This run uses the IHP SG13G2 PDK with a modified .lib file. The gates' delay, capacitance and power values were changed, so the results differ from those of the original IHP SG13G2. The other PDK files (.lef, .gds, wire RC) are unchanged.

===== src/rtl/pwm_pkg.sv =====
// Shared types and defaults for the PWM period generator.
package pwm_pkg;

  localparam int unsigned PWM_DATA_WIDTH = 13;

  typedef enum logic {
    IDLE    = 1'b0,
    PENDING = 1'b1
  } cfg_state_t;

endpackage


===== src/rtl/pwm_period_generator_period_counter.sv =====
// Free-running period counter: counts 0..period_i, clears when disabled.
module period_counter
  import pwm_pkg::*;
#(
  parameter int unsigned DATA_WIDTH = PWM_DATA_WIDTH
) (
  input  logic                  clk_i,
  input  logic                  rst_i,
  input  logic                  en_i,
  input  logic [DATA_WIDTH-1:0] period_i,
  output logic [DATA_WIDTH-1:0] cnt_o,
  output logic                  wrap_o
);

  logic [DATA_WIDTH-1:0] cnt_q;
  logic [DATA_WIDTH-1:0] cnt_d;

  // cnt_q never exceeds period_i, so the increment cannot overflow
  always_comb begin
    wrap_o = en_i && (cnt_q == period_i);
    cnt_d  = cnt_q + DATA_WIDTH'(1);
    if (!en_i || wrap_o) begin
      cnt_d = '0;
    end
  end

  always_ff @(posedge clk_i) begin
    if (rst_i) begin
      cnt_q <= '0;
    end else begin
      cnt_q <= cnt_d;
    end
  end

  assign cnt_o = cnt_q;

endmodule


===== src/rtl/pwm_period_generator.sv =====
// PWM period/duty generator with double-buffered config; commits on wrap or while disabled.
// state   | meaning
// IDLE    | no update pending, cfg_ready_o high
// PENDING | pair held in pend regs, waiting for wrap or disabled cycle
module pwm_period_generator
  import pwm_pkg::*;
#(
  parameter int unsigned DATA_WIDTH = PWM_DATA_WIDTH
) (
  input  logic                  clk_i,
  input  logic                  rst_i,
  input  logic                  en_i,
  input  logic                  cfg_valid_i,
  output logic                  cfg_ready_o,
  input  logic [DATA_WIDTH-1:0] period_i,
  input  logic [DATA_WIDTH-1:0] duty_i,
  output logic [DATA_WIDTH-1:0] cnt_o,
  output logic [DATA_WIDTH-1:0] duty_o,
  input  logic                  lt_i,
  output logic                  pwm_o,
  output logic                  period_end_o
);

  logic [DATA_WIDTH-1:0] period_act_q, period_act_d;
  logic [DATA_WIDTH-1:0] duty_act_q, duty_act_d;
  logic [DATA_WIDTH-1:0] period_pend_q, period_pend_d;
  logic [DATA_WIDTH-1:0] duty_pend_q, duty_pend_d;
  cfg_state_t            state_q, state_d;
  logic                  pwm_q, pwm_d;
  logic                  period_end_q, period_end_d;
  logic                  wrap;

  period_counter #(
    .DATA_WIDTH(DATA_WIDTH)
  ) u_period_counter (
    .clk_i    (clk_i),
    .rst_i    (rst_i),
    .en_i     (en_i),
    .period_i (period_act_q),
    .cnt_o    (cnt_o),
    .wrap_o   (wrap)
  );

  assign cfg_ready_o = (state_q == IDLE);

  // Acceptance in IDLE never commits in the same cycle, even on a wrap
  always_comb begin
    state_d       = state_q;
    period_act_d  = period_act_q;
    duty_act_d    = duty_act_q;
    period_pend_d = period_pend_q;
    duty_pend_d   = duty_pend_q;
    if (state_q == IDLE) begin
      if (cfg_valid_i) begin
        period_pend_d = period_i;
        duty_pend_d   = duty_i;
        state_d       = PENDING;
      end
    end else begin
      if (wrap || !en_i) begin
        period_act_d = period_pend_q;
        duty_act_d   = duty_pend_q;
        state_d      = IDLE;
      end
    end
  end

  always_comb begin
    pwm_d        = en_i && lt_i;
    period_end_d = wrap;
  end

  always_ff @(posedge clk_i) begin
    if (rst_i) begin
      state_q       <= IDLE;
      period_act_q  <= '0;
      duty_act_q    <= '0;
      period_pend_q <= '0;
      duty_pend_q   <= '0;
      pwm_q         <= 1'b0;
      period_end_q  <= 1'b0;
    end else begin
      state_q       <= state_d;
      period_act_q  <= period_act_d;
      duty_act_q    <= duty_act_d;
      period_pend_q <= period_pend_d;
      duty_pend_q   <= duty_pend_d;
      pwm_q         <= pwm_d;
      period_end_q  <= period_end_d;
    end
  end

  assign duty_o       = duty_act_q;
  assign pwm_o        = pwm_q;
  assign period_end_o = period_end_q;

endmodule


===== config.mk =====
export PLATFORM = ihp-sg13g2
export DESIGN_NAME = pwm_period_generator
export DESIGN_NICKNAME = d
export VERILOG_FILES = /design/src/rtl/pwm_pkg.sv /design/src/rtl/pwm_period_generator_period_counter.sv /design/src/rtl/pwm_period_generator.sv
export SDC_FILE = /design/constraint.sdc
export NUM_CORES = 1
export LEC_CHECK = 0
export ABC_AREA = 1
export ABC_CLOCK_PERIOD_IN_PS = 2800
export BUFFER_PORTS_ARGS = -buffer_cell sg13g2_buf_2
export CORE_MARGIN = 17
export CORE_UTILIZATION = 61
export CTS_CLUSTER_DIAMETER = 200
export DETAILED_ROUTE_END_ITERATION = 8
export GPL_TIMING_DRIVEN = 0
export LIB_FILES = /design/modified/sg13g2_stdcell_typ_1p20V_25C.lib
export PLACE_DENSITY_LB_ADDON = 0.1
export SLEW_MARGIN = 10
export SYNTH_ARGS = -nofsm -noshare
export SYNTH_HDL_FRONTEND = slang
export SYNTH_HIERARCHICAL = 1
export SYNTH_SLANG_ARGS = --single-unit
export TNS_END_PERCENT = 100

===== constraint.sdc =====
create_clock -name clk_i -period 2.8 [get_ports clk_i]
set_input_delay 0.42 -clock clk_i [delete_from_list [all_inputs] [get_ports clk_i]]
set_output_delay 0.42 -clock clk_i [all_outputs]
set_load 0.005 [all_outputs]

===== ihp-sg13g2_excerpts/config.mk =====
# Some lines of ihp-sg13g2/config.mk
# The design's config.mk overrides what is set with ?=.
export DONT_USE_CELLS += \
sg13g2_lgcp_1 \
sg13g2_sighold \
sg13g2_slgcp_1 \
sg13g2_dfrbp_2
export CORE_MARGIN ?= 17.5
export PLACE_DENSITY ?= 0.65
export MIN_ROUTING_LAYER    ?= Metal2
export MAX_ROUTING_LAYER    ?= Metal5

===== ihp-sg13g2_excerpts/tech.lef =====
# Some lines of ihp-sg13g2/lef/sg13g2_tech.lef
LAYER Metal2
  TYPE ROUTING ;
  DIRECTION VERTICAL ;
  PITCH 0.48 ;
  WIDTH 0.20 ;
END Metal2
LAYER Metal3
  TYPE ROUTING ;
  DIRECTION HORIZONTAL ;
  PITCH 0.42 ;
  WIDTH 0.20 ;
END Metal3
LAYER Metal4
  TYPE ROUTING ;
  DIRECTION VERTICAL ;
  PITCH 0.48 ;
  WIDTH 0.20 ;
END Metal4
LAYER Metal5
  TYPE ROUTING ;
  DIRECTION HORIZONTAL ;
  PITCH 0.42 ;
  WIDTH 0.20 ;
END Metal5
# Some lines of ihp-sg13g2/lef/sg13g2_stdcell.lef
SITE CoreSite
  CLASS CORE ;
  SIZE 0.48 BY 3.78 ;
END CoreSite

===== ihp-sg13g2_excerpts/setRC.tcl =====
# Some lines of ihp-sg13g2/setRC.tcl
# Resistance in kohm and capacitance in pF, per um of wire. Final timing uses extracted values instead.
set_layer_rc -layer Metal2 -resistance 2.53519E-03 -capacitance 1.69121E-04
set_layer_rc -layer Metal3 -resistance 1.54329E-03 -capacitance 1.82832E-04
set_layer_rc -layer Metal4 -resistance 6.31424E-04 -capacitance 1.66454E-04
set_layer_rc -layer Metal5 -resistance 6.84051E-04 -capacitance 8.57431E-05
set_wire_rc -signal -resistance 2.07259E-03 -capacitance 1.73072E-04
set_wire_rc -clock -resistance 2.48603E-03 -capacitance 1.44812E-04

===== ihp-sg13g2_excerpts/modified/cells.lib =====
/* modified .lib (not the original values) */
/* An excerpt, not the whole library; the values are the modified ones that the flow read. Cells:
   for some kinds of gate, the type with the most total area after synthesis (run 1). Some cells of
   the worst setup path after synthesis (run 1) are included. Some of that path's arcs have their
   delay table, with only the index points near the path's slews and loads. Of an arc's conditions,
   only those that set its delay on the path are kept. Further tables are examples, with their first
   few index points only. Other cells, attributes and tables are omitted. */
/* /design/modified/sg13g2_stdcell_typ_1p20V_25C.lib (modified) */
library (sg13g2_stdcell_typ_1p20V_25C) {
  delay_model : table_lookup;
  capacitive_load_unit (1,pf);
  leakage_power_unit : "1pW";
  time_unit : "1ns";
  voltage_unit : "1V";
  nom_voltage : 1.2;
  power_lut_template (POWER_7x7ds1) {
    variable_1 : input_transition_time;
    variable_2 : total_output_net_capacitance;
  }
  lu_table_template (TIMING_DELAY_7x7ds1) {
    variable_1 : input_net_transition;
    variable_2 : total_output_net_capacitance;
  }
  power_lut_template (passive_POWER_7x1ds1) {
    variable_1 : input_transition_time;
  }
  cell (sg13g2_a21oi_1) {
    area : 9.072;
    cell_leakage_power : 56.0937;
    pin (Y) {
      direction : "output";
      function : "!((A1*A2)+B1)";
      max_capacitance : 0.3;
      timing () {
        related_pin : "B1";
        timing_sense : negative_unate;
        timing_type : combinational;
        when : "(A1 * !A2)";
        cell_rise (TIMING_DELAY_7x7ds1) {
          index_1 ("0.0186, 0.0966");
          index_2 ("0.001, 0.0234");
          values ( \
            "0.0389416, 0.156536", \
            "0.0628973, 0.187545" \
          );
        }
      }
    }
    pin (A1) {
      direction : "input";
      capacitance : 0.00295364;
    }
    pin (A2) {
      direction : "input";
      capacitance : 0.0029885;
    }
    pin (B1) {
      direction : "input";
      capacitance : 0.00282072;
    }
  }
  cell (sg13g2_and3_1) {
    area : 12.7008;
    cell_leakage_power : 64.5313;
    pin (X) {
      direction : "output";
      function : "(A*B*C)";
      max_capacitance : 0.3;
      timing () {
        related_pin : "A";
        timing_sense : positive_unate;
        timing_type : combinational;
        cell_rise (TIMING_DELAY_7x7ds1) {
          index_1 ("0.0186, 0.0966");
          index_2 ("0.001, 0.0234, 0.039");
          values ( \
            "0.100688, 0.185369, 0.234608", \
            "0.136304, 0.221556, 0.271117" \
          );
        }
      }
    }
    pin (A) {
      direction : "input";
      capacitance : 0.00240893;
    }
    pin (B) {
      direction : "input";
      capacitance : 0.00238869;
    }
    pin (C) {
      direction : "input";
      capacitance : 0.00239636;
    }
  }
  cell (sg13g2_buf_1) {
    area : 7.2576;
    cell_leakage_power : 68.3965;
    pin (X) {
      direction : "output";
      function : "A";
      max_capacitance : 0.3;
    }
    pin (A) {
      direction : "input";
      capacitance : 0.0026708;
    }
  }
  cell (sg13g2_buf_8) {
    area : 23.5872;
    pin (X) {
      direction : "output";
      function : "A";
      max_capacitance : 2.4;
      timing () {
        related_pin : "A";
        timing_sense : positive_unate;
        timing_type : combinational;
        cell_fall (TIMING_DELAY_7x7ds1) {
          index_1 ("0.0966, 0.174");
          index_2 ("0.001, 0.1872");
          values ( \
            "0.0661307, 0.110188", \
            "0.0824584, 0.127944" \
          );
        }
      }
    }
    pin (A) {
      direction : "input";
      capacitance : 0.0101076;
    }
  }
  cell (sg13g2_dfrbpq_1) {
    area : 48.9888;
    cell_leakage_power : 193.996;
    pin (Q) {
      direction : "output";
      function : "IQ";
      max_capacitance : 0.3;
      timing () {
        related_pin : "CLK";
        timing_sense : non_unate;
        timing_type : rising_edge;
        cell_rise (TIMING_DELAY_7x7ds1) {
          index_1 ("0.0186, 0.0966, 0.174");
          index_2 ("0.001, 0.0234, 0.039");
          values ( \
            "0.139118, 0.197185, 0.235736", \
            "0.172556, 0.231135, 0.269789", \
            "0.195401, 0.253873, 0.292517" \
          );
        }
      }
    }
    pin (CLK) {
      direction : "input";
      capacitance : 0.0026312;
      internal_power () {
        rise_power (passive_POWER_7x1ds1) {
          index_1 ("0.0186, 0.0966");
          values ( \
            "0.0156865, 0.0151379" \
          );
        }
      }
    }
    pin (D) {
      direction : "input";
      capacitance : 0.00134864;
    }
    pin (RESET_B) {
      direction : "input";
      capacitance : 0.00483233;
    }
    ff (IQ,IQN) {
      clear : "RESET_B'";
      clocked_on : "CLK";
      next_state : "D";
    }
  }
  cell (sg13g2_inv_1) {
    area : 5.4432;
    cell_leakage_power : 27.7214;
    pin (Y) {
      direction : "output";
      function : "!(A)";
      max_capacitance : 0.3;
      timing () {
        related_pin : "A";
        timing_sense : negative_unate;
        timing_type : combinational;
        cell_fall (TIMING_DELAY_7x7ds1) {
          index_1 ("0.0186, 0.0966");
          index_2 ("0.001, 0.0234");
          values ( \
            "0.0236617, 0.0858564", \
            "0.0472242, 0.140241" \
          );
        }
      }
    }
    pin (A) {
      direction : "input";
      capacitance : 0.0029248;
    }
  }
  cell (sg13g2_nand2_1) {
    area : 7.2576;
    cell_leakage_power : 29.2484;
    pin (Y) {
      direction : "output";
      function : "!(A*B)";
      max_capacitance : 0.3;
    }
    pin (A) {
      direction : "input";
      capacitance : 0.00314566;
    }
    pin (B) {
      direction : "input";
      capacitance : 0.00324615;
    }
  }
  cell (sg13g2_nand2b_1) {
    area : 9.072;
    pin (Y) {
      direction : "output";
      function : "!(!A_N*B)";
      max_capacitance : 0.3;
      timing () {
        related_pin : "B";
        timing_sense : negative_unate;
        timing_type : combinational;
        cell_rise (TIMING_DELAY_7x7ds1) {
          index_1 ("0.0186, 0.0966, 0.174");
          index_2 ("0.001, 0.0234");
          values ( \
            "0.0204022, 0.07058", \
            "0.0408246, 0.104386", \
            "0.0516151, 0.131414" \
          );
        }
      }
    }
    pin (A_N) {
      direction : "input";
      capacitance : 0.00244398;
    }
    pin (B) {
      direction : "input";
      capacitance : 0.00329765;
    }
  }
  cell (sg13g2_nor2_1) {
    area : 7.2576;
    cell_leakage_power : 60.5342;
    pin (Y) {
      direction : "output";
      function : "!(A+B)";
      max_capacitance : 0.3;
      internal_power () {
        related_pin : "B";
        rise_power (POWER_7x7ds1) {
          index_1 ("0.0186, 0.0966");
          index_2 ("0.001, 0.0234");
          values ( \
            "0.00270526, 0.00321125", \
            "0.00260423, 0.00290449" \
          );
        }
      }
    }
    pin (A) {
      direction : "input";
      capacitance : 0.00413532;
    }
    pin (B) {
      direction : "input";
      capacitance : 0.00396992;
    }
  }
  cell (sg13g2_nor2b_1) {
    area : 9.072;
    pin (Y) {
      direction : "output";
      function : "!(A+!B_N)";
      max_capacitance : 0.3;
      timing () {
        related_pin : "B_N";
        timing_sense : positive_unate;
        timing_type : combinational;
        cell_rise (TIMING_DELAY_7x7ds1) {
          index_1 ("0.0186, 0.0966");
          index_2 ("0.001, 0.0234");
          values ( \
            "0.0496045, 0.140207", \
            "0.072746, 0.16352" \
          );
        }
      }
    }
    pin (A) {
      direction : "input";
      capacitance : 0.00397593;
    }
    pin (B_N) {
      direction : "input";
      capacitance : 0.00308166;
    }
  }
  cell (sg13g2_o21ai_1) {
    area : 9.072;
    cell_leakage_power : 100.046;
    pin (Y) {
      direction : "output";
      function : "!((A1+A2)*B1)";
      max_capacitance : 0.3;
      timing () {
        related_pin : "A1";
        timing_sense : negative_unate;
        timing_type : combinational;
        cell_rise (TIMING_DELAY_7x7ds1) {
          index_1 ("0.0186, 0.0966");
          index_2 ("0.001, 0.0234");
          values ( \
            "0.0507995, 0.169957", \
            "0.0724647, 0.194584" \
          );
        }
      }
      internal_power () {
        related_pin : "B1";
        rise_power (POWER_7x7ds1) {
          index_1 ("0.0186, 0.0966, 0.174");
          index_2 ("0.001, 0.0234");
          values ( \
            "0.00286539, 0.00373432", \
            "0.0026059, 0.00333497", \
            "0.00285678, 0.00309022" \
          );
        }
      }
    }
    pin (A1) {
      direction : "input";
      capacitance : 0.00401214;
    }
    pin (A2) {
      direction : "input";
      capacitance : 0.00397531;
    }
    pin (B1) {
      direction : "input";
      capacitance : 0.00381946;
    }
  }
  cell (sg13g2_tiehi) {
    area : 7.2576;
    cell_leakage_power : 30.1944;
    pin (L_HI) {
      direction : "output";
      function : "1";
    }
  }
  cell (sg13g2_xor2_1) {
    area : 14.5152;
    cell_leakage_power : 112.738;
    pin (X) {
      direction : "output";
      function : "(A^B)";
      max_capacitance : 0.3;
      timing () {
        related_pin : "A";
        timing_sense : non_unate;
        timing_type : combinational;
        cell_rise (TIMING_DELAY_7x7ds1) {
          index_1 ("0.0186, 0.0966");
          index_2 ("0.001, 0.0234");
          values ( \
            "0.0428701, 0.139187", \
            "0.0637579, 0.16335" \
          );
        }
      }
    }
    pin (A) {
      direction : "input";
      capacitance : 0.00798593;
    }
    pin (B) {
      direction : "input";
      capacitance : 0.0071385;
    }
  }
}

The following results are with the modified .lib, not the original.
# == Yosys cells after proc, flatten, opt, wreduce, memory -nomap -nowiden ==
# Index checks and enable logic that the tools add are counted.
# totals
reg_bits,68
in_bits,31
out_inout_bits,29
# op_classes
reduce_logical,7
mux,3
add_sub_neg,1
bitwise,1
eq_ne,1
# ops
op,count
"13-bit by 1-bit adder with 13-bit output, second input constant",1
13-bit == test,1
2-bit AND reduction,2
1-bit 2-to-1 mux,3
1-bit logical AND,2
2-bit OR reduction,1
1-bit logical NOT,1
1-bit logical OR,1
1-bit inverter,1

# == Depth between registers and ports, before layout ==
# Gate-level depths: netlist (run 1).
# depth
ltp_word,5
depth_mapped,11

# == Cells and area by module ==
# Netlist (run 1), hierarchy kept.
# by_module_without_submodules
mod,seq_area_each_um2,cells_per_inst,area_per_inst_um2,n_inst
pwm_period_generator,2694.4,292,4621.3,1
period_counter,636.9,120,1554.9,1

# == Worst setup path after synthesis (run 1) ==
# Ideal clock, no wire load.
# synth_timing
path_kind,input port to flip-flop
start,input port en_i
end,register period_act_q[1]
required_ns,2.696
slack_ns,1.613
path_stages,10
arrival_ns,1.083
n_path_buf,1
cell_sequence,inv_1 > a21oi_1 > nand3_1 > nor4_1 > inv_2 > nand2_2 > nand2_2 > buf_8 > nand2b_1 > nor2b_1
# synth_via
elab_chain_cells,3
# synth_rtl
element,line,rtl
"start, declared",pwm_period_generator.sv:12,"input logic en_i,"
1-bit logical AND,pwm_period_generator_period_counter.sv:20,wrap_o = en_i && (cnt_q == period_i);
net period_end_d,pwm_period_generator.sv:30,"logic period_end_q, period_end_d;"
1-bit logical OR,pwm_period_generator.sv:60,if (wrap || !en_i) begin
2-bit AND reduction (no line),n/a,
"end signal, assigned",pwm_period_generator.sv:84,period_act_q <= period_act_d;
"end, declared",pwm_period_generator.sv:24,"logic [DATA_WIDTH-1:0] period_act_q, period_act_d;"
# The timed path passes the listed nets, and every way through them passes these cells.
# A chain may end at the register's enable or synchronous reset.

# == Final worst setup path (run 1) ==
# layout_timing
start,register u_period_counter.cnt_q[4] (netlist: u_period_counter/cnt_o[4])
end,register duty_act_q[9] (netlist: duty_o[9])
# layout_via
elab_chain_cells,4
# layout_rtl
element,line,rtl
"start, declared",pwm_period_generator_period_counter.sv:15,logic [DATA_WIDTH-1:0] cnt_q;
"start signal, assigned",pwm_period_generator_period_counter.sv:31,cnt_q <= cnt_d;
13-bit == test,pwm_period_generator_period_counter.sv:20,
1-bit logical AND,pwm_period_generator_period_counter.sv:20,
net period_end_d,pwm_period_generator.sv:30,
1-bit logical OR,pwm_period_generator.sv:60,
2-bit AND reduction (no line),n/a,
"end signal, assigned",pwm_period_generator.sv:85,duty_act_q <= duty_act_d;
"end, declared",pwm_period_generator.sv:25,"logic [DATA_WIDTH-1:0] duty_act_q, duty_act_d;"
# The timed path passes the listed nets, and every way through them passes these cells.

# == The excerpt's cells in the synthesized netlist (run 1) ==
# synth_cell_usage
lib_cell,count,area_um2
dfrbpq_1,68,3331.2
nor2_1,77,558.8
nor2b_1,34,308.4
o21ai_1,30,272.2
nand2_1,37,268.5
nand2b_1,29,263.1
inv_1,46,250.4
buf_1,12,87.1
xor2_1,5,72.6
buf_8,2,47.2
a21oi_1,3,27.2
and3_1,2,25.4
tiehi,2,14.5
types not in the excerpt (15),65,649.5
all cells,412,6176.2

# == Cell delays on the worst setup path before layout (run 1) ==
# Ideal clock, no wire load.
# synth_launch
path_kind,input port to flip-flop
port_arrival_ns,0.4200
# synth_path_arcs
lib_cell,arc,edges,input_transition_ns,fanout,load_pF,cell_delay_ns,t_out_ns
inv_1,A -> Y,rise -> fall,0.0000,2,0.0066,0.0318,0.4518
a21oi_1,B1 -> Y,fall -> rise,0.0276,1,0.0034,0.0543,0.5061
nand3_1,C -> Y,rise -> fall,0.0522,1,0.0041,0.0681,0.5742
nor4_1,A -> Y,fall -> rise,0.0481,1,0.0059,0.1268,0.7010
inv_2,A -> Y,rise -> fall,0.1129,2,0.0099,0.0632,0.7642
nand2_2,A -> Y,fall -> rise,0.0440,9,0.0307,0.0581,0.8223
nand2_2,A -> Y,rise -> fall,0.0583,9,0.0421,0.1077,0.9300
buf_8,A -> X,fall -> fall,0.1059,10,0.0316,0.0754,1.0054
nand2b_1,B -> Y,fall -> rise,0.0200,1,0.0031,0.0255,1.0309
nor2b_1,B_N -> Y,rise -> rise,0.0213,1,0.0013,0.0518,1.0827
# synth_path_end
arrival_ns,1.0827
required_ns,2.6961
slack_ns,1.6134

The following results are with the modified .lib, not the original.
==> key figures, run 1 <==
STA
  • Minimum clock period after layout: 1.45 ns
  • Worst slew margin: 0.913
  • FMAX: between 600 and 700 MHz
  • WHS: 0.258 ns
  • Measured slew at the worst slew-check pin: 0.218 ns
  • Total Negative Setup Slacks: 0 ns
  • Skew final: 0.00310 ns
  • Max-fanout violation count: 1
  • Period utilization: 0.517
  • RSZ-0062 raised after global routing: no
  • Final hold violations: 0
  • Final slew viol count: 0
  • Final-report setup violation count: 0

Detailed routing
  • Final ANT Viol Nets: 0
  • Via density: 5.16
  • DR WL/cell: 19.2 µm
  • Metal2 WL: 6010 µm
  • Metal3 WL: 4630 µm
  • Metal4 wire length: 625 µm
  • Total Wirelength: between 10,000 and 15,000 µm
  • DRC viols: 0
  • DR vias: 3,027
  • Initial drt markers: 277
  • Drt first pass iters: 4

Worst setup path
  • Critical path startpoint category: flip-flop
  • Critical-path top delay cell: dfrbpq_1
  • CP Cell Sequence: inv_1 -> nand2_1 -> nor2b_1 -> nand3b_1 -> nor4_1 -> inv_2 -> nand2_2 -> buf_1 -> nand2_2 -> buf_1 -> buf_8 -> buf_1 -> nand2b_1 -> nor2b_1
  • Crit. End Element: flip-flop
  • Crit path DAT: 1.56 ns
  • Most common cell on crit path: buf_1
  • Critical path fanouts, max: 8
  • CP peak stage delay: 0.22 ns
  • Critical Setup Path Class: flip-flop to flip-flop
  • Crit path required time: 2.91 ns

Logic synthesis
  • Synth top area share: 0.539
  • YS warnings: 4
  • Seq/Total Area, Yosys: 0.539
  • Synthesized flop and latch total: 68
  • Synth top area cells: dfrbpq_1, nor2_1, nor2b_1, o21ai_1, nand2_1
  • Mapped Area: 0.00618 mm²
  • Post-synth top cells: nor2_1, dfrbpq_1, inv_1
  • Number of library cell types mapped by synthesis: 28
  • Cell with the most instances after synthesis: nor2_1
  • Top cell type by total area after synthesis: dfrbpq_1
  • Post-Syn Instances: 412
  • Dominant synthesized flop cell: dfrbpq_1
  • Synthesized area per cell: ~15 µm²

Clock network
  • Worst-path clk slew: approximately 0.020 ns
  • CTS tree: built
  • Post-CTS sizing: 0
  • Clock sinks: 68
  • Clk buf depth: 2
  • Hold_buf cts: 0
  • Setup bufs post-CTS: 0
  • Worst-skew pair later-pin latency: about 0.22 ns
  • CTS H-Tree Depth: 4
  • Clk Tree Root Cell: buf_4
  • CTS Buf Count: 17

Pwr
  • Power per cell area: 441 mW/mm²
  • LEAKAGE: 89.2 nW
  • Peak supply drop: 0.00727 V
  • Power, Total: 3.45 mW

Global routing
  • Vias in the first global route: 2,967
  • GRT Resource Usage Total: 0.0912
  • First-pass GRT wire length: 18,300 µm
  • Largest net degree at the start of global routing: 17
  • Antenna violations before repair: 0
  • GRT Residual Overflow: 0

Layout
  • # fillers: 438
  • Share of cells above drive strength 1: 0.153
  • # diodes: 0
  • Final net count: 608
  • Area growth, synth to finish: 26.6%

Floorplan
  • Core area: 0.00986 mm²
  • # IOs: 60
  • FP Rows: 26
  • Initial Utilization: 0.626
  • Chip Height: 135 µm
  • Die width: 135 µm
  • Die area: 0.0181 mm²
  • Tap cells: 0

Place
  • Hpwl dp: 8920 µm
  • Gpl congestion: 0.508
  • PortBufs: 59

Flow run
  • MaxCap Viol Count: 0

Worst hold path
  • Path type of the worst min-delay path: flip-flop to flip-flop

Status
  • Failing checks: fanout limit
  • Status: complete, but fails checks
## path summary, 6_finish.rpt
check / start / to / slack [ns] / depth (start not counted)
setup reg to reg: u_period_counter/cnt_o[4]$_SDFF_PP0_ / duty_o[9]$_SDFFE_PP0P_ / 1.35 / 14
hold / removal: period_pend_q[1]$_SDFFE_PP0P_ / period_pend_q[1]$_SDFFE_PP0P_ / 0.26 / 2
setup / recovery: u_period_counter/cnt_o[4]$_SDFF_PP0_ / duty_o[9]$_SDFFE_PP0P_ / 1.35 / 14
hold reg to reg: period_pend_q[1]$_SDFFE_PP0P_ / period_pend_q[1]$_SDFFE_PP0P_ / 0.26 / 2
## sequential cells by signal, indices dropped and copies added (netlist names)
| signal | cells |
|---|---|
| duty_pend_q | 13 |
| duty_o | 13 |
| u_period_counter/cnt_o | 13 |
| state_q | 1 |
| pwm_o | 1 |
| period_pend_q | 13 |
| period_end_o | 1 |
| period_act_q | 13 |
## cell usage in the layout, fill, tap and decap left out
| cell | instances |
|---|---|
| nor3_1 | 12 |
| tiehi | 68 |
| nand4_1 | 6 |
| nor3_2 | 1 |
| xnor2_1 | 1 |
| a22oi_1 | 1 |
| nand2_1 | 37 |
| buf_4 | 2 |
| dfrbpq_1 | 68 |
| buf_1 | 45 |
| buf_2 | 62 |
| nand3b_1 | 2 |
| nor2_1 | 77 |
| buf_8 | 18 |
| a221oi_1 | 1 |
| xor2_1 | 5 |
| inv_2 | 3 |
| nand2_2 | 2 |
| inv_1 | 46 |
| nor4_1 | 2 |
| nor2b_1 | 34 |
| nand2b_1 | 29 |
| and3_1 | 2 |
| inv_4 | 1 |
| a21oi_1 | 3 |
| nand3_1 | 28 |
| nor4_2 | 1 |
| o21ai_1 | 30 |
## routing by layer
| metal | share of wire | up-vias | global-route usage |
|---|---|---|---|
| Metal4 | 0.055 | 0 | 0 |
| Metal1 | - | 1624 | - |
| Metal2 | 0.53 | 1286 | 0.251 |
| Metal5 | 0 | - | 0 |
| Metal3 | 0.41 | 117 | 0.129 |
## where the power goes
group,total [mW],internal (mW),switching [mW]
sequential,2.01,1.99,0.0272
combinational,0.313,0.177,0.136
clock,1.12,0.845,0.277
total,3.45,3.01,0.440
## metrics by stage
stage / instance area [µm²] / instances / setup slack (ns) / utilization
after CTS: 7820 / 587 / 1.35 / 0.793
after detailed placement: 7340 / 558 / 1.19 / 0.745
after global routing: 7820 / 587 / 1.17 / 0.793
after global placement: 7190 / 537 / 1.41 / 0.729
final: 7820 / 587 / 1.35 / 0.793
after floorplan: 6660 / 478 / 1.61 / -
## worst max-delay path, delay by kind of cell, from the launching register on
| family | cells | cell delay, ns |
|---|---|---|
| and+or+nand+nor | 8 | 0.56 |
| buffers and inverters | 6 | 0.55 |
| DFF | 1 | 0.22 |
## area by class of cell
type                    count  area, µm²  share of cell area
plain buffers              18        176              0.0225
clock buffers              29        479              0.0612
inverters                  50        283              0.0362
multi-input cells         274       2370               0.303
flip-flops and latches     68       3330               0.426
tie cells                  68        494              0.0631
repair buffers             80        688              0.0879
## logic make-up after synthesis
group / after synthesis / synth area share
other cells: 2 / 0.00235
simple gates: 233 / 0.317
xor+xnor: 6 / 0.0141
buf+inv: 68 / 0.0743
compound gates: 35 / 0.0526
flops: 68 / 0.539
Power figures use the tool's default switching activity.
==> inputs of run 2 (changes only) <==
--- a/config.mk
+++ b/config.mk
@@ -6,10 +6,10 @@
 export NUM_CORES = 1
 export LEC_CHECK = 0
 export ABC_AREA = 1
-export ABC_CLOCK_PERIOD_IN_PS = 2800
+export ABC_CLOCK_PERIOD_IN_PS = 1300
 export BUFFER_PORTS_ARGS = -buffer_cell sg13g2_buf_2
 export CORE_MARGIN = 17
-export CORE_UTILIZATION = 61
+export CORE_UTILIZATION = 51
 export CTS_CLUSTER_DIAMETER = 200
 export DETAILED_ROUTE_END_ITERATION = 8
 export GPL_TIMING_DRIVEN = 0
==> constraint.sdc (replaced) <==
create_clock -name clk_i -period 1.3 [get_ports clk_i]
set_input_delay 0.195 -clock clk_i [delete_from_list [all_inputs] [get_ports clk_i]]
set_output_delay 0.195 -clock clk_i [all_outputs]
set_load 0.005 [all_outputs]
The following results are with the modified .lib, not the original.
==> run 2 against run 1 <==
The run still ends with fanout limit unresolved. Final cell count rose by 0.85%. Clock power rose by 120%. Die area rose by 14%. Setup slack got worse by 1.3 ns. First-iteration DRC count fell by 27%. Sequential power rose by 120%. Register-to-register slack got worse by 1.3 ns. Sequential share of layout area fell by 0.50 points. Critical path depth did not move. Via count fell by 2.6%. Largest cell class unchanged. Highest routed layer unchanged.
==> key figures, run 2 (synthesis gave the netlist of run 1 again) <==
Clock network
  • CTS Buf Count: 17 (unchanged)
  • Clk Tree Root Cell: buf_4
  • CTS tree: built
  • Worst-skew pair later-pin latency: 0.22 ns (about the same)
  • Worst-path clk slew: 0.02 ns (about the same)
  • CTS H-Tree Depth: 4 (unchanged)
  • Clock sinks: 68 (unchanged)
  • Clk buf depth: 2 (unchanged)

Global routing
  • Largest net degree at the start of global routing: 17 (unchanged)
  • GRT Residual Overflow: 0 (unchanged)
  • GRT Resource Usage Total: 0.0784 (-0.0129)
  • Vias in the first global route: 3,063 (+3.2%)
  • First-pass GRT wire length: 18,600 µm (+1.7%)
  • Antenna violations before repair: 0 (unchanged)

Floorplan
  • Tap cells: 0 (unchanged)
  • FP Rows: 28 (+7.7%)
  • Die area: 0.0207 mm² (+14%)
  • Chip Height: 144 µm (+7.0%)
  • Core area: 0.0116 mm² (+17%)
  • Initial Utilization: 0.533 (-0.0932)
  • Die width: 144 µm (+7.0%)
  • # IOs: 60 (unchanged)

Place
  • Setup WS pre-CTS: -0.121 ns (-1.31 ns)
  • PortBufs: 59 (unchanged)
  • Gpl congestion: 0.485 (-4.6%)
  • Hpwl dp: 8960 µm (+0.49%)
  • Dpl cells: 558 (unchanged)

Worst setup path
  • Crit path required time: 1.42 ns (-1.49 ns)
  • Critical path fanouts, max: 8 (unchanged)
  • Critical path startpoint category: flip-flop
  • Critical Setup Path Class: flip-flop to flip-flop
  • Crit path DAT: 1.34 ns (-0.22 ns)
  • Crit. End Element: flip-flop

STA
  • Final-report setup violation count: 0 (unchanged)
  • Worst slew margin: 0.919 (+0.00553)
  • Measured slew at the worst slew-check pin: 0.204 ns (-0.0139 ns)
  • Post-route setup slack: 0.0791 ns (-1.27 ns)
  • Final hold violations: 0 (unchanged)
  • Max-fanout violation count: 1 (unchanged)
  • Minimum clock period after layout: 1.22 ns (-0.228 ns)
  • Period utilization: 0.939 (+0.422)
  • Total Negative Setup Slacks: 0 ns (unchanged)
  • Final slew viol count: 0 (unchanged)
  • FMAX: 819 MHz (+19%)
  • Skew final: 0.00273 ns (-0.000372 ns)

Layout
  • Post-route insts no fill: 592 (+0.85%)
  • Most common cell after layout, fill and taps aside: nor2_1
  • Share of cells above drive strength 1: 0.184 (+0.0308)
  • Most frequent cells in the layout: nor2_1, tiehi, buf_2, dfrbpq_1, buf_1
  • Final net count: 613 (+0.82%)
  • Area growth, synth to finish: 28.6%
  • # fillers: 599 (+37%)
  • # diodes: 0 (unchanged)

Detailed routing
  • DRC viols: 0 (unchanged)
  • Drt first pass iters: 4 (unchanged)
  • Initial drt markers: 202 (-27%)
  • DR vias: 2,948 (-2.6%)
  • DR WL/cell: 19.3 µm (+0.64%)
  • Total Wirelength: 11,400 µm (+1.5%)
  • Via density: 4.98 (-3.4%)
  • Final ANT Viol Nets: 0 (unchanged)

Status
  • Failing checks: fanout limit
  • Status: complete, but fails checks

Pwr
  • Power per cell area: 942 mW/mm² (+110%)
  • Peak supply drop: 0.0121 V (+67%)
  • LEAKAGE: 140 nW (+57%)

Flow run
  • MaxCap Viol Count: 0 (unchanged)

Worst hold path
  • Path type of the worst min-delay path: input pin to flip-flop
## run 2: power breakdown
group          internal [mW]  switching [mW]  total, mW
Sequential              4.28          0.0583       4.34
Clock                   1.82           0.609       2.43
Combinational          0.411           0.296      0.707
Total                   6.51           0.964       7.48
## run 2: critical path: stages, from the launching register on
cell	delay, ns
dfrbpq_2	0.20
nand2b_2	0.08
o21ai_1	0.04
nor2_1	0.05
nand4_1	0.12
nor4_1	0.14
inv_2	0.07
nand2_2	0.04
buf_8	0.05
nand2_2	0.05
buf_8	0.06
buf_8	0.05
buf_4	0.06
nand2b_1	0.03
nor2b_1	0.07
## run 2: through the flow
step	power [mW]	hold WS, ns	util	cell area, µm²
2_1_floorplan	4.80	0.240	-	6660
3_3_place_gp	4.97	0.246	0.621	7190
3_5_place_dp	5.02	0.249	0.634	7340
4_1_cts	7.47	0.0760	0.677	7840
5_1_grt	7.68	0.0714	0.685	7940
6_report	7.48	0.0872	0.685	7940
## run 2: worst paths after layout
check / start / to / slack (ns) / cells past startpoint
setup / recovery: u_period_counter/cnt_o[5]$_SDFF_PP0_ / period_act_q[2]$_SDFFE_PP0P_ / 0.08 / 14
hold / removal: rst_i / period_end_o$_SDFF_PP0_ / 0.09 / 2
setup reg to reg: u_period_counter/cnt_o[5]$_SDFF_PP0_ / period_act_q[2]$_SDFFE_PP0P_ / 0.08 / 14
hold reg to reg: duty_pend_q[7]$_SDFFE_PP0P_ / duty_pend_q[7]$_SDFFE_PP0P_ / 0.25 / 2
## run 2: area by class of cell
type / count / area, µm² / area share
inverter: 50 / 292 / 0.0368
buffer: 18 / 176 / 0.0222
clock buffer: 29 / 479 / 0.0603
multi-input combinational: 274 / 2380 / 0.300
timing repair buffer: 85 / 773 / 0.0973
sequential: 68 / 3340 / 0.421
tie: 68 / 494 / 0.0622
## run 2: layer usage
| layer | GRT usage | routed length (µm) |
|---|---|---|
| Metal2 | 0.189 | 6040 |
| Metal3 | 0.131 | 5230 |
| Metal4 | 0 | 172 |
| Metal5 | 0 | 0 |
## run 2: repair_timing
| action | CTS | global route |
|---|---|---|
| endpoints found under the setup margin | 19 | 18 |
| resized for setup | 10 | 15 |
| hold buffers | 0 | 0 |
| pin swaps | 0 | 3 |
| setup buffers | 0 | 5 |
==> inputs of run 3 (changes only) <==
--- a/config.mk
+++ b/config.mk
@@ -18,6 +18,5 @@
 export SLEW_MARGIN = 10
 export SYNTH_ARGS = -nofsm -noshare
 export SYNTH_HDL_FRONTEND = slang
-export SYNTH_HIERARCHICAL = 1
 export SYNTH_SLANG_ARGS = --single-unit
 export TNS_END_PERCENT = 100
The following results are with the modified .lib, not the original.
==> run 3 against run 2 <==
The run still ends with fanout limit unresolved. Setup slack improved by 0.045 ns. Final cell count increased by 1.4%. Via count increased by 3.6%. Critical endpoint is now duty_o[12]$_SDFFE_PP0P_. Register-to-register slack improved by 0.04 ns. Critical path depth unchanged. Largest power group unchanged. Synthesized area decreased by 1.2%. Fmax increased by 3.8%. Power decreased by 1.2%. Largest cell class unchanged.
==> key figures, run 3 <==
Worst setup path
  • CP peak stage delay: 0.19 ns (about the same)
  • Critical path fanouts, max: 8 (unchanged)
  • Reg2Reg Setup Slack: 0.12 ns (+0.04 ns)
  • Critical Setup Path Class: flip-flop to flip-flop
  • CP top delay family: simple AND/OR/NAND/NOR gates
  • Crit path required time: 1.42 ns (about the same)
  • Critical-path top delay cell: dfrbpq_1
  • Most common cell on crit path: nand2_1
  • CP Cell Sequence: inv_1 -> nor2_1 -> nor3_1 -> nand2_1 -> nor2_1 -> nand2_1 -> nand2_1 -> buf_2 -> buf_2 -> buf_2 -> buf_1 -> nand3_1 -> nand2_1 -> nor2_1
  • Crit path DAT: 1.29 ns (-0.05 ns)
  • Critical path startpoint category: flip-flop
  • Worst reg2reg path startpoint: u_period_counter.cnt_o[3]$_SDFF_PP0_
  • Bufs and invs on worst path: 5 (unchanged)
  • Critical Path Source: u_period_counter.cnt_o[3]$_SDFF_PP0_
  • Crit. End Element: flip-flop

Floorplan
  • Core area: 0.0115 mm² (-0.44%)
  • Initial Utilization: 0.529 (-0.00394)
  • Die width: 143 µm (-0.45%)
  • FP Rows: 28 (unchanged)
  • Tap cells: 0 (unchanged)
  • # IOs: 60 (unchanged)
  • Chip Height: 143 µm (-0.45%)
  • Die area: 0.0206 mm² (-0.89%)

Global routing
  • GRT Residual Overflow: 0 (unchanged)
  • Largest net degree at the start of global routing: 17 (unchanged)
  • First-pass GRT wire length: 18,500 µm (-0.77%)
  • GRT Resource Usage Total: 0.0806 (+0.00228)
  • Vias in the first global route: 3,173 (+3.6%)
  • Antenna violations before repair: 0 (unchanged)

Logic synthesis
  • Mux cell area share after synthesis: 0 (unchanged)
  • Mapped Area: 0.00610 mm² (-1.2%)
  • XOR/XNOR Fraction of Synth Area: 0.00713 (-0.00697)
  • Synthesized flop and latch total: 68 (unchanged)
  • Synth top area share: 0.546 (+0.00641)
  • Simple-gate share of the synthesized area: 0.236 (-0.0812)
  • Post-Syn Instances: 422 (+2.4%)
  • Post-synth top cells: inv_1, dfrbpq_1, nand2_1, nor2_1, a21oi_1
  • Top cell type by total area after synthesis: dfrbpq_1
  • Seq/Total Area, Yosys: 0.546 (+0.00641)
  • YS warnings: 1 (-3)
  • Synthesized area per cell: 14.5 µm² (-3.5%)
  • Synth top area cells: dfrbpq_1, inv_1, a21oi_1, nand2_1, nor2_1
  • Dominant synthesized flop cell: dfrbpq_1
  • Compound-gate portion of the synthesized area: 0.111 (+0.0589)
  • Number of library cell types mapped by synthesis: 21 (-25%)
  • Cell with the most instances after synthesis: inv_1
  • Largest family of logic cells by synthesized area: simple AND/OR/NAND/NOR gates

Place
  • DP Area: 0.00729 mm² (-0.69%)
  • Gpl congestion: 0.489 (+0.93%)
  • Hpwl dp: 9060 µm (+1.1%)
  • PortBufs: 59 (unchanged)

Clock network
  • Clk Tree Root Cell: buf_4
  • CTS H-Tree Depth: 4 (unchanged)
  • Worst-skew pair later-pin latency: 0.22 ns (about the same)
  • Clock sinks: 68 (unchanged)
  • Worst-path clk slew: 0.02 ns (about the same)
  • Clk buf depth: 2 (unchanged)
  • CTS Buf Count: 17 (unchanged)
  • CTS tree: built

Pwr
  • LEAKAGE: 137 nW (-2.5%)
  • Sw frac: 0.131 (+0.00201)
  • Internal power: 6.42 mW (-1.5%)
  • Share of power burned in registers: 0.587 (+0.007)
  • Peak supply drop: 0.0147 V (+22%)
  • Clk pwr share: 0.330 (+0.005)
  • Power per cell area: 949 mW/mm² (+0.82%)
  • Power, Total: 7.38 mW (-1.2%)
  • Switching power: 0.967 mW (+0.31%)
  • Logic pwr share: 0.083 (-0.012)

Worst hold path
  • Path type of the worst min-delay path: input pin to flip-flop
  • Hold_sp: rst_i

Flow run
  • MaxCap Viol Count: 0 (unchanged)

STA
  • Final slew viol count: 0 (unchanged)
  • FMAX: 850 MHz (+3.8%)
  • RSZ-0062 raised after global routing: no
  • Total Negative Setup Slacks: 0 ns (unchanged)
  • Measured slew at the worst slew-check pin: 0.211 ns (+0.00707 ns)
  • Skew final: 0.00406 ns (+0.00133 ns)
  • Max-fanout violation count: 1 (unchanged)
  • Worst slew margin: 0.916 (-0.00282)
  • Minimum clock period after layout: 1.18 ns (-0.0446 ns)
  • Final hold violations: 0 (unchanged)
  • Period utilization: 0.905 (-0.0343)
  • Final-report setup violation count: 0 (unchanged)

Layout
  • Multi-input combinational cell area: 0.00216 mm² (-9.2%)
  • Most frequent cells in the layout: inv_1, dfrbpq_1, tiehi, buf_2
  • Share of cells above drive strength 1: 0.148 (-0.0358)
  • # diodes: 0 (unchanged)
  • Final net count: 621 (+1.3%)
  • # fillers: 623 (+4.0%)
  • Cell area after layout: 0.00778 mm² (-2.0%)
  • Area growth, synth to finish: 27.4%
  • Flip-flop and latch area: 0.00333 mm² (-0.33%)
  • Most common cell after layout, fill and taps aside: inv_1

Status
  • Failing checks: fanout limit
  • Status: complete, but fails checks

Detailed routing
  • DRC viols: 0 (unchanged)
  • DR vias: 3,053 (+3.6%)
  • Drt first pass iters: 4 (unchanged)
  • DR WL/cell: 19.1 µm (-1.0%)
  • Final ANT Viol Nets: 0 (unchanged)
  • Via density: 5.09 (+2.2%)
  • Total Wirelength: 11,500 µm (+0.33%)
  • Initial drt markers: 198 (-2.0%)
run 3: changes by cell type after synthesis, moves of 4 or more:
cell / before / now
nor2b_1: 34 / 15
nand2b_1: 29 / 1
nand4_1: 6 / 2
inv_1: 46 / 79
nand2_1: 37 / 49
nor3_1: 12 / 19
buf_1: 12 / 16
nor2_1: 77 / 49
a21oi_1: 3 / 43
run 3: final cells by class:
class,instances,area share
tie cells,68,0.0634
flip-flops and latches,68,0.428
plain buffers,22,0.0219
multi-input cells,252,0.278
clock buffers,29,0.0616
inverters,79,0.0558
repair buffers,82,0.0907
run 3: routing by layer:
metal	wire [µm]	global-route usage	up-vias
Metal1	-	-	1669
Metal2	5970	0.195	1330
Metal3	5240	0.134	54
Metal4	275	0	0
Metal5	0	0	-
run 3: timing repair:
action / in CTS / in global routing
setup endpoints to repair: 0 / 24
setup buffers: 0 / 0
hold buffers: 0 / 0
gates resized for setup: 0 / 4
run 3: power by group through the flow:
| stage | combinational [mW] | clock, mW | sequential [mW] |
|---|---|---|---|
| after floorplan | 0.392 | 0 | 4.34 |
| after global placement | 0.553 | 0 | 4.35 |
| after detailed placement | 0.603 | 0 | 4.36 |
| after CTS | 0.608 | 2.47 | 4.33 |
| after global routing | 0.680 | 2.57 | 4.34 |
| final | 0.614 | 2.44 | 4.33 |
run 3: stage by stage:
stage | setup WS [ns] | hold WS [ns] | util | std cells
floorplan | 0.306 | 0.238 | - | 489
global placement | 0.172 | 0.242 | 0.618 | 548
detailed placement | 0.0237 | 0.243 | 0.632 | 571
CTS | 0.0195 | 0.0720 | 0.674 | 600
global route | 0.00642 | 0.0712 | 0.674 | 600
finish | 0.124 | 0.0788 | 0.674 | 600
run 3: final timing paths:
| path | to | cells after the start |
|---|---|---|
| setup reg to reg | duty_o[12]$_SDFFE_PP0P_ | 14 |
| hold reg to reg | duty_o[11]$_SDFFE_PP0P_ | 2 |
| setup / recovery | duty_o[12]$_SDFFE_PP0P_ | 14 |
| hold / removal | period_end_o$_SDFF_PP0_ | 2 |
run 3: kinds of logic (layout without fill, tap and decap cells):
kind of cell / after synthesis / in the layout
AOI/OAI and AO/OA: 75 / 75
xor gates and xnor gates: 3 / 3
buffers and inverters: 101 / 212
DFF: 68 / 68
other: 1 / 68
and+or+nand+nor: 174 / 174
